--- src/rtl/memif_dma_pkg.sv ---
// Shared definitions for the memif copy DMA.
//   - FSM state encoding (plain 3-bit constants, legacy-compatible)
//   - byte strobe used for full-word accesses
//   - per-word address increment
package memif_dma_pkg;

   typedef logic [2:0] dma_state_t;

   localparam dma_state_t ST_IDLE   = 3'd0;
   localparam dma_state_t ST_RD_REQ = 3'd1;
   localparam dma_state_t ST_RD_RSP = 3'd2;
   localparam dma_state_t ST_WR_REQ = 3'd3;
   localparam dma_state_t ST_WR_RSP = 3'd4;

   localparam logic [3:0]  MEMIF_STRB_WORD = 4'hF;
   localparam logic [31:0] WORD_INC        = 32'd4;

endpackage

--- src/rtl/memif_copy_dma.sv ---
// memif_copy_dma: word-copy DMA acting as a REQ-side initiator on the CCX
// memory interface. Reads one word from src, writes it to dst, repeats for
// cfg_len words. Stops on the first error response.
//
// Ports:
//   g_clk, g_resetn        clock, synchronous active-low reset
//   g_clk_req              clock request (busy, start pending or FSM active)
//   cfg_start/src/dst/len  transfer setup; start ignored while busy
//   busy, done, err        status; done/err sticky until next accepted start
//   err_addr, words_left   faulting address, remaining word count
//   memif_*                req/gnt initiator port, responses per RSP_DELAY
//
// state     | meaning
// ----------+-----------------------------------------------------
// IDLE      | waiting for cfg_start
// RD_REQ    | read request to src_ptr held until gnt
// RD_RSP    | read response cycle (RSP_DELAY=1 only), req low
// WR_REQ    | write of buffer to dst_ptr held until gnt
// WR_RSP    | write response cycle (RSP_DELAY=1 only), req low
module memif_copy_dma
   import memif_dma_pkg::*;
#(
   parameter int LEN_W     = 16,
   parameter int RSP_DELAY = 0
) (
   input  logic             g_clk,
   input  logic             g_resetn,
   output logic             g_clk_req,
   input  logic             cfg_start,
   input  logic [31:0]      cfg_src,
   input  logic [31:0]      cfg_dst,
   input  logic [LEN_W-1:0] cfg_len,
   output logic             busy,
   output logic             done,
   output logic             err,
   output logic [31:0]      err_addr,
   output logic [LEN_W-1:0] words_left,
   output logic             memif_req,
   input  logic             memif_gnt,
   output logic             memif_wen,
   output logic [3:0]       memif_strb,
   output logic [31:0]      memif_addr,
   output logic [31:0]      memif_wdata,
   input  logic [31:0]      memif_rdata,
   input  logic             memif_error
);

   localparam logic DLY = (RSP_DELAY != 0);

   dma_state_t  state;
   logic [31:0] src_ptr;
   logic [31:0] dst_ptr;
   logic [31:0] buffer;
   logic [31:0] addr_sel;
   logic        in_req;
   logic        rsp_wr;
   logic        rsp_valid;

   // rsp_valid marks the cycle in which rdata/error belong to our access:
   // the gnt cycle itself, or the dedicated response state one cycle later.
   always_comb begin
      in_req   = (state == ST_RD_REQ) || (state == ST_WR_REQ);
      rsp_wr   = (state == ST_WR_REQ) || (state == ST_WR_RSP);
      if (DLY) begin
         rsp_valid = (state == ST_RD_RSP) || (state == ST_WR_RSP);
      end else begin
         rsp_valid = in_req && memif_gnt;
      end
      addr_sel = rsp_wr ? dst_ptr : src_ptr;
   end

   assign memif_req   = in_req;
   assign memif_wen   = (state == ST_WR_REQ);
   assign memif_strb  = MEMIF_STRB_WORD;
   assign memif_addr  = {addr_sel[31:2], 2'b00};
   assign memif_wdata = buffer;
   assign g_clk_req   = busy | cfg_start | (state != ST_IDLE);

   always_ff @(posedge g_clk) begin
      if (!g_resetn) begin
         state      <= ST_IDLE;
         src_ptr    <= '0;
         dst_ptr    <= '0;
         buffer     <= '0;
         busy       <= 1'b0;
         done       <= 1'b0;
         err        <= 1'b0;
         err_addr   <= '0;
         words_left <= '0;
      end else begin
         case (state)
            ST_IDLE: begin
               if (cfg_start && !busy) begin
                  src_ptr    <= {cfg_src[31:2], 2'b00};
                  dst_ptr    <= {cfg_dst[31:2], 2'b00};
                  words_left <= cfg_len;
                  err        <= 1'b0;
                  if (cfg_len == '0) begin
                     done <= 1'b1;
                     busy <= 1'b0;
                  end else begin
                     done  <= 1'b0;
                     busy  <= 1'b1;
                     state <= ST_RD_REQ;
                  end
               end
            end
            ST_RD_REQ: if (memif_gnt && DLY) state <= ST_RD_RSP;
            ST_WR_REQ: if (memif_gnt && DLY) state <= ST_WR_RSP;
            ST_RD_RSP, ST_WR_RSP: ;
            default: state <= ST_IDLE;
         endcase

         // Response handling overrides the request-state transitions above.
         if (rsp_valid) begin
            if (memif_error) begin
               err      <= 1'b1;
               err_addr <= addr_sel;
               busy     <= 1'b0;
               state    <= ST_IDLE;
            end else if (!rsp_wr) begin
               buffer <= memif_rdata;
               state  <= ST_WR_REQ;
            end else begin
               src_ptr    <= src_ptr + WORD_INC;
               dst_ptr    <= dst_ptr + WORD_INC;
               words_left <= words_left - LEN_W'(1);
               if (words_left == LEN_W'(1)) begin
                  done  <= 1'b1;
                  busy  <= 1'b0;
                  state <= ST_IDLE;
               end else begin
                  state <= ST_RD_REQ;
               end
            end
         end
      end
   end

endmodule

--- config.mk ---
export PLATFORM = ihp-sg13g2
export DESIGN_NAME = memif_copy_dma
export DESIGN_NICKNAME = d
export VERILOG_FILES = /design/src/rtl/memif_dma_pkg.sv /design/src/rtl/memif_copy_dma.sv
export SDC_FILE = /design/constraint.sdc
export NUM_CORES = 1
export LEC_CHECK = 0
export ABC_AREA = 1
export ABC_CLOCK_PERIOD_IN_PS = 7000
export BUFFER_PORTS_ARGS = -buffer_cell sg13g2_buf_2
export CAP_MARGIN = 25
export CORE_MARGIN = 20
export CORE_UTILIZATION = 55
export DETAILED_ROUTE_END_ITERATION = 6
export MAX_ROUTING_LAYER = Metal4
export PLACE_DENSITY = 0.95
export SLEW_MARGIN = 15
export SYNTH_ARGS = -nofsm -noshare
export SYNTH_HDL_FRONTEND = slang
export SYNTH_SLANG_ARGS = --single-unit
--- constraint.sdc ---
create_clock -name g_clk -period 7 [get_ports g_clk]
set_clock_uncertainty 0.15 [all_clocks]
set_input_delay 0.7 -clock g_clk [delete_from_list [all_inputs] [get_ports g_clk]]
set_output_delay 0.7 -clock g_clk [all_outputs]
set_load 0.02 [all_outputs]
# Word-level counts from Yosys, hierarchy flattened
# Cells that the tools add are included.
# op_classes
muxes	41
n_reduce_logical	12
n_addsub	3
div	0
n_shift	0
n_eq_ne	8
n_lt_le_gt_ge	0
bitwise_logic	4
mul	0
# ops
op	count
2-to-1 mux 32 bit	11
2-to-1 mux 16 bit	5
adder 32 x 3 -> 32 bit (second input constant)	2
2-to-1 mux 1 bit	19
== test 16 x 1 -> 1 bit (second input constant)	1
logical NOT 16 bit	1
subtractor 16 x 1 -> 16 bit (second input constant)	1
2-to-1 mux 3 bit	3
== test 3 x 2 -> 1 bit (second input constant)	2
!= test 3 bit (second input constant)	2
case mux 3 bit (2 select lines)	1
AND reduction 3 bit	2
2-to-1 mux 2 bit	2
OR reduction 4 bit	1
== test 3 x 1 -> 1 bit (second input constant)	1
== test 3 bit (second input constant)	1
logical NOT 3 bit	1
nonzero test 3 bit	1
logical AND 1 bit	2
logical OR 1 bit	2
!= test 2 x 1 -> 1 bit (second input constant)	1
inverter 1 bit	2
bitwise OR 1 bit	2
AND reduction 2 bit	1
logical NOT 1 bit	1
# word_totals
out_inout_bits	122
ram_bits	0
ff_bits	150
memories	0
word_cells	77
latchBits	0
romBits	0

# Depth between registers and ports, before layout
# Gate-level depths: netlist of the first run.
# depth
ltp_word	8
ltp_mapped	21
depth_no_buf	21

# Least setup slack after synthesis of the first run
# Ideal clock, no wire load.
# synth_timing
kind	register to register
startpoint	register dst_ptr[2]
endpoint	register dst_ptr[31]
stages_incl_launch_ff	22
t_arrival_ps	2083
path_slack_ps	4649
setup_ps	118
path_cell_list	dfrbpq_1 nand2_2 nor2_2 nand2_2 nor2_2 nand2_2 nor2_2 nand2_2 nor3_2 nand3_1 nor3_2 nand2_2 nor2_2 nand3_1 nor3_2 nand4_1 nor3_2 nand3_1 nand2_1 nand2_2 nor2_2 nor2b_2
# synth_via
elab_chain_len	4
# synth_rtl
element	line	rtl
start, declared	memif_copy_dma.sv:52	logic [31:0] dst_ptr;
start signal, assigned	memif_copy_dma.sv:95	dst_ptr <= {cfg_dst[31:2], 2'b00};
start signal, assigned	memif_copy_dma.sv:126	dst_ptr <= dst_ptr + WORD_INC;
adder 32 x 3 -> 32 bit	memif_copy_dma.sv:126	
2-to-1 mux 32 bit	memif_copy_dma.sv:121	end else if (!rsp_wr) begin
2-to-1 mux 32 bit	memif_copy_dma.sv:116	if (memif_error) begin
2-to-1 mux 32 bit	memif_copy_dma.sv:115	if (rsp_valid) begin
# Every way passes these cells.
# A chain may end at the register's enable or synchronous reset.

# Worst setup path after layout of the first run
# Ends and elaborated chain as after synthesis.

==> qor.txt, run 1 <==
status -> finished with violations
failing checks -> fanout limit
Yosys cell types -> 32
CP Launch Type -> flop
Final setup violation count -> 0
RSZ-0062 raised after global routing -> false
syn_area_per_cell -> 14.3 µm²
wirelength, routed -> 37,400 µm
TritonCTS Buffers -> 49
Reg2Reg Launch Point -> dst_ptr[2]
setup TNS -> 0 ps
Seq/Total Area, Yosys -> 50.4%
VDD IR-drop max -> 1330 µV
number of synthesized register bits -> 149
final worst path period need -> 3010 ps
Sw Pwr -> 568 µW
Setup Crit Path Kind -> flop to flop
total clock sinks -> 149
Int Pwr -> 2.06 mW
vias per cell -> 5.84
net switching fraction of the power -> 21.7%
core area -> 0.0257 mm²
Max clock buf depth -> 3
PwrDens -> 138 mW/mm²
nature of the critical path endpoint -> flop
sequential power share -> 49.4%
Synth area leaders -> dfrbpq_1 (50%), o21ai_1 (7.3%), a21oi_1 (7.3%)
GR Util All Layers -> 16.6%
gate count of the mapped netlist -> 1,013
Final Util -> 74.3%
I/O pin cnt -> 239
Slew HR -> 80.8%
layout cell share with drive strength beyond 1 -> 20.9%
initial core utilization -> 56.4%
Hold Path End -> memif_wdata[27]
period utilization -> 43.0%
DRC -> 0
final hold violations -> 0
Clk Latency, worst-skew pair -> 380 ps
Req. time, crit path -> 7100 ps
Root Driver -> buf_8
first-pass GRT wire length -> 56,900 µm
Post-CTS Setup Repair Bufs -> 0
n_taps -> 0
1st-iter DRT viols -> 643
Clk pwr share -> 37.4%
post-cts sizing count -> 0
CTS tree -> built
worst-path maximum fanout -> 5
Hold Startpoint -> memif_wdata[27]
share of the synthesized area in the top cell type -> 50.4%
hold path depth -> 2
Tightest Hold Check Type -> flop to flop
FF-to-FF End -> dst_ptr[31]
Max Freq -> 332 MHz
vias after detailed routing -> 8,398
number of global-route vias before repair -> 8,131
Comb pwr share -> 13.2%
Synth area leader -> dfrbpq_1
Reg2Reg Setup Slack -> 3990 ps
largest net degree at the start of global routing -> 17
global route overflow -> 0
dpl hpwl -> 28,500 µm
fin nets -> 1,546
die area -> 0.0409 mm²
synthesized area -> 0.0145 mm²
max-fanout violation count -> 1
GP Congestion -> 0.708
die width -> 202 µm
yosys warns -> 1
antenna cells -> 0
H-tree levels -> 5
synth-to-layout area growth -> 31.8%
CP Data Arrival Time -> 3110 ps
Die H -> 202 µm
max-slew violations -> 0
P_leak -> 553 nW
WL per Instance -> 26.0 µm
number of hold buffers added after CTS -> 0
max-cap viol count -> 0
Worst Max-Slew Pin Slew -> 481 ps
dpl cell area -> 0.0175 mm²
Row Count -> 42
Pre-antenna DRT Iters -> 6
CTS clk-pin slew, worst paths -> 20 ps
Layout fillers -> 1,073
initial antenna violation count -> 0
final antenna-violating net count -> 0
final non-filler cell area -> 0.0191 mm²
Worst R2R Path Depth -> 20
Port Buffer Count -> 228
## power groups by stage
stage	Combinational (mW)	Clock, mW	Sequential (mW)
2_1_floorplan	0.203	0	1.31
3_3_place_gp	0.321	0	1.30
3_5_place_dp	0.333	0	1.30
4_1_cts	0.341	0.986	1.29
5_1_grt	0.379	1.03	1.30
6_report	0.347	0.982	1.30
## cells in the mapped netlist (all sizes together)
cell type	instances
nor3	25
nand3b	5
xor2	1
nor2	43
xnor2	1
a21oi	116
a221oi	10
nor4	7
nand4	11
o21ai	117
buf	96
inv	152
mux2	2
and3	5
nand2b	12
nand3	51
or3	1
tiehi	1
a22oi	56
nand2	142
or2	1
tielo	1
nor2b	8
dfrbpq	149
## through the flow
step           setup slack [ps]  power (mW)  cells  hold WS [ps]
2_1_floorplan              4650        1.51   1166           111
4_1_cts                    4040        2.62   1438           135
6_report                   3990        2.62   1438           136
3_3_place_gp               4200        1.62   1378           124
3_5_place_dp               4090        1.64   1378           127
5_1_grt                    3700        2.71   1438           151
## registers in the layout, summed over array words and instances (netlist names)
signal,flops
dst_ptr,32
busy,1
memif_wdata,32
src_ptr,32
state,2
done,1
words_left,16
err_addr,32
err,1
## layout by cell type (no fill, tap or decap)
| cell | Yosys | final |
|---|---|---|
| nor2_2 | 5 | 5 |
| xnor2_1 | 1 | 1 |
| xor2_1 | 1 | 1 |
| tiehi | 1 | 153 |
| buf_2 | 0 | 228 |
| or2_1 | 1 | 1 |
| dfrbpq_1 | 149 | 149 |
| mux2_2 | 1 | 1 |
| nor4_1 | 7 | 7 |
| and3_1 | 5 | 5 |
| mux2_1 | 1 | 1 |
| buf_16 | 0 | 16 |
| nand3b_1 | 5 | 5 |
| nand2_2 | 6 | 6 |
| buf_1 | 93 | 80 |
| buf_8 | 1 | 33 |
| inv_1 | 151 | 162 |
| or3_1 | 1 | 1 |
| nor2b_1 | 7 | 7 |
| a221oi_1 | 10 | 10 |
| nor3_1 | 16 | 16 |
| a21oi_1 | 116 | 116 |
| a22oi_1 | 56 | 56 |
| nor3_2 | 9 | 9 |
| nor2_1 | 38 | 38 |
| tielo | 1 | 2 |
| inv_2 | 1 | 1 |
| nand4_1 | 11 | 11 |
| nand3_1 | 51 | 51 |
| o21ai_1 | 117 | 117 |
| nand2_1 | 136 | 136 |
| nor2b_2 | 1 | 1 |
| nand2b_1 | 12 | 12 |
## critical path, cell delays in order (launching register included)
cell	delay (ps)
dfrbpq_1	240
nand2_2	100
nor2_2	80
nand2_2	70
nor2_2	80
nand2_2	60
nor2_2	80
nand2_2	80
nor3_2	140
nand3_1	220
nor3_2	140
nand2_2	90
nor2_2	90
nand3_1	210
nor3_2	180
nand4_1	280
nor3_2	160
nand3_1	190
nor2_1	120
nor2_2	60
nor2b_2	50
## cell type report
type	count	area (µm²)	share of cell area [%]
tie	155	1120	5.90
clock inverter	11	59.9	0.314
multi-input combinational	614	5600	29.4
timing repair buffer	308	2650	13.9
clock buffer	49	1500	7.89
inverter	152	829	4.35
sequential	149	7300	38.3
## per-layer routing
layer | vias to the layer above | global-route usage (%) | wire length [µm]
Metal5 | - | - | 0
Metal2 | 3894 | 32.7 | 20000
Metal3 | 348 | 16.9 | 15300
Metal4 | 0 | 0.300 | 2130
Metal1 | 4156 | - | -
## kinds of logic (layout without fill, tap and decap cells)
kind of cell              Yosys count  after routing  share of synthesized area (%)
AOI/OAI and AO/OA                 299            299                           19.8
xor gates and xnor gates            2              2                          0.201
buffers and inverters             248            520                           10.8
DFF                               149            149                           50.4
other                               2            155                          0.100
muxes                               2              2                          0.263
and+or+nand+nor                   311            311                           18.4
## worst max-delay path by stage
stage / start / to / slack, ps / cells past startpoint
6_report: dst_ptr[2] / dst_ptr[31] / 3990 / 20
3_5_place_dp: dst_ptr[2] / dst_ptr[31] / 4090 / 20
5_1_grt: dst_ptr[2] / dst_ptr[31] / 3700 / 20
3_3_place_gp: dst_ptr[2] / dst_ptr[31] / 4200 / 21
4_1_cts: dst_ptr[2] / dst_ptr[31] / 4040 / 20
2_1_floorplan: dst_ptr[2] / dst_ptr[31] / 4650 / 21
Power figures use the tool's default switching activity.
==> run 2, diff against run 1 <==
ABC_CLOCK_PERIOD_IN_PS = 2450   (was 7000)
CORE_UTILIZATION = 49   (was 55)
PLACE_DENSITY = 0.91   (was 0.95)
clock period = 2.45 ns   (was 7 ns; I/O delays follow)
==> run 2 against run 1 <==
Effect of this change: the run ends with fanout limit, setup timing unresolved; via count rose by 30%; flip-flop and latch count is the same; register-to-register slack lost 4400 ps; wire length increased by 42%; critical endpoint is now dst_ptr[30]; power rose to 3.0 times the previous value; maximum frequency up 6.7%; die area increased by 9.8%; setup slack worse by 4400 ps; global-route usage grew 2.5 points; non-clock buffer count up 281; sequential power rose to 2.9 times the previous value; largest cell class unchanged.
==> qor.txt, run 2 (synthesis results as in run 1) <==
status -> finished with violations
failing checks -> fanout limit, setup timing
Row Count -> 44 (+4.8%)
initial antenna violation count -> 0 (unchanged)
worst-path maximum fanout -> 3 (-2)
TritonCTS Buffers -> 49 (unchanged)
setup ws final -> -370 ps (-4360 ps)
n_taps -> 0 (unchanged)
final worst path period need -> 2820 ps (-189 ps)
most common library cell in the layout ignoring fill and taps -> buf_1
die area -> 0.0449 mm² (+9.8%)
Pre-antenna DRT Iters -> 5 (-1)
DR WL Metal4 -> 9110 µm (+330%)
RSZ-0062 raised after global routing -> true
total clock sinks -> 149 (unchanged)
Setup Crit Path Kind -> flop to flop
DRC -> 0 (unchanged)
number of global-route vias before repair -> 9,765 (+20%)
dpl hpwl -> 29,400 µm (+3.0%)
routed wire length on Metal3 -> 19,300 µm (+26%)
vias per cell -> 6.34 (+8.5%)
vias after detailed routing -> 10,900 (+30%)
Int Pwr -> 5.98 mW (+190%)
GR Util All Layers -> 19.2% (+2.5 points)
H-tree levels -> 5 (unchanged)
max-fanout violation count -> 1 (unchanged)
layout cell share with drive strength beyond 1 -> 20.5% (-0.39 points)
Max clock buf depth -> 3 (unchanged)
final hold violations -> 0 (unchanged)
Max Freq -> 355 MHz (+6.7%)
P_leak -> 605 nW (+9.4%)
Port Buffer Count -> 228 (unchanged)
VDD IR-drop max -> 12,700 µV (+860%)
Power Total -> 7.81 mW (+200%)
Non-Filler Instances -> 1,719 (+20%)
die width -> 212 µm (+4.8%)
PwrDens -> 352 mW/mm² (+160%)
Sw Pwr -> 1.84 mW (+220%)
GP Congestion -> 0.704 (-0.58%)
CP Data Arrival Time -> 2910 ps (-200 ps)
Clk pwr share -> 37.0% (-0.4 points)
Worst Max-Slew Pin Slew -> 574 ps (+92.7 ps)
Clk Latency, worst-skew pair -> 370 ps (about the same)
Slew HR -> 77.1% (-3.7 points)
I/O pin cnt -> 239 (unchanged)
final non-filler cell area -> 0.0222 mm² (+17%)
period utilization -> 115% (+72 points)
CTS tree -> built
Final setup violation count -> 26 (+26)
Layout fillers -> 1,006 (-6.2%)
Post-Place Cells -> 1,402 (+1.7%)
Root Driver -> buf_8
CTS clk-pin slew, worst paths -> 30 ps (about the same)
initial core utilization -> 50.8% (-5.6 points)
core area -> 0.0285 mm² (+11%)
dpl cell area -> 0.0177 mm² (+1.0%)
1st-iter DRT viols -> 1,155 (+80%)
WL per Instance -> 31.0 µm (+19%)
nature of the critical path endpoint -> flop
final antenna-violating net count -> 0 (unchanged)
max-slew violations -> 0 (unchanged)
wirelength, routed -> 53,300 µm (+42%)
Req. time, crit path -> 2540 ps (-4560 ps)
fin nets -> 1,827 (+18%)
commonest cells after routing, fill and taps aside -> buf_1 (246), buf_2 (240), inv_1 (156), tiehi (153), dfrbpq_1 (143)
antenna cells -> 0 (unchanged)
first-pass GRT wire length -> 71,000 µm (+25%)
WL Metal2 -> 24,800 µm (+24%)
Tightest Hold Check Type -> primary input to flop
max-cap viol count -> 0 (unchanged)
sequential power share -> 47.7% (-1.7 points)
net switching fraction of the power -> 23.5% (+1.9 points)
footprint of the multi-input gates -> 0.00573 mm² (+2.3%)
largest net degree at the start of global routing -> 17 (unchanged)
global route overflow -> 0 (unchanged)
Die H -> 212 µm (+4.8%)
Highest Signal Layer -> Metal4
CP Launch Type -> flop
Reg area -> 0.00731 mm² (+0.15%)
synth-to-layout area growth -> 53.6%
Comb pwr share -> 15.4% (+2.2 points)
run 2: cell types whose count changed in the layout (fill, tap and decap cells not counted), sizes merged:
cell | previous run | this run
buf | 357 | 536
dlygate4sd3 | 0 | 102
run 2: worst paths after layout:
path	startpoint	end	slack, ps	depth (start not counted)
worst max-delay path	dst_ptr[2]	dst_ptr[30]	-370	22
worst min register to register	memif_wdata[6]	memif_wdata[6]	140	2
worst min-delay path	cfg_len[9]	words_left[9]	30	4
worst max register to register	dst_ptr[2]	dst_ptr[30]	-370	22
run 2: layout make-up:
cell class | instances | area share [%]
flip-flops and latches | 149 | 32.9
repair buffers | 589 | 25.4
multi-input cells | 614 | 25.8
clock buffers | 49 | 6.77
tie cells | 155 | 5.06
clock inverters | 11 | 0.269
inverters | 152 | 3.78
run 2: repair_timing:
| action | CTS | global route |
|---|---|---|
| endpoints found under the hold margin | 101 | 1 |
| pin swaps | 16 | 37 |
| setup buffers | 114 | 73 |
| hold buffers | 101 | 1 |
| cloned | 0 | 0 |
| resized for setup | 12 | 38 |
| endpoints found under the setup margin | 7 | 31 |
run 2: power by group through the flow:
| stage | Combinational [mW] | Clock, mW | Sequential [mW] |
|---|---|---|---|
| 2_1_floorplan | 0.579 | 0 | 3.73 |
| 3_3_place_gp | 0.942 | 0 | 3.71 |
| 3_5_place_dp | 0.972 | 0 | 3.72 |
| 4_1_cts | 1.09 | 2.84 | 3.70 |
| 5_1_grt | 1.28 | 3.00 | 3.74 |
| 6_report | 1.20 | 2.89 | 3.72 |
run 2: routing by layer:
metal	global-route usage, %	up-vias
Metal1	-	4738
Metal3	18.0	1196
Metal5	-	-
Metal4	3.04	0
Metal2	36.8	4963
run 2: stage by stage:
step	setup WS [ps]	utilization, %	hold slack, ps	TNS (ps)
6_report	-370	78.0	29.2	-5660
5_1_grt	-479	78.0	7.43	-9270
4_1_cts	-84.9	76.4	1.28	-396
3_5_place_dp	-137	62.0	127	-337
3_3_place_gp	25.3	62.0	123	0
2_1_floorplan	98.6	-	111	0
run 2: critical path: stages, from the launching register on:
cell and delay (ps):
dfrbpq_2 190, nand2_2 60, nor2_2 80, nand2_2 70, nor2_2 80, nand2_2 70
nor2_2 100, nand2_2 100, nor3_2 170, nand3_1 180, nor3_2 110, buf_1 100
nand2_2 60, nor2_2 70, nand3_1 150, nor3_2 160, nand4_1 150, buf_2 120
nor3_2 90, nand3_1 180, buf_1 120, nand3_1 50, a21oi_1 70
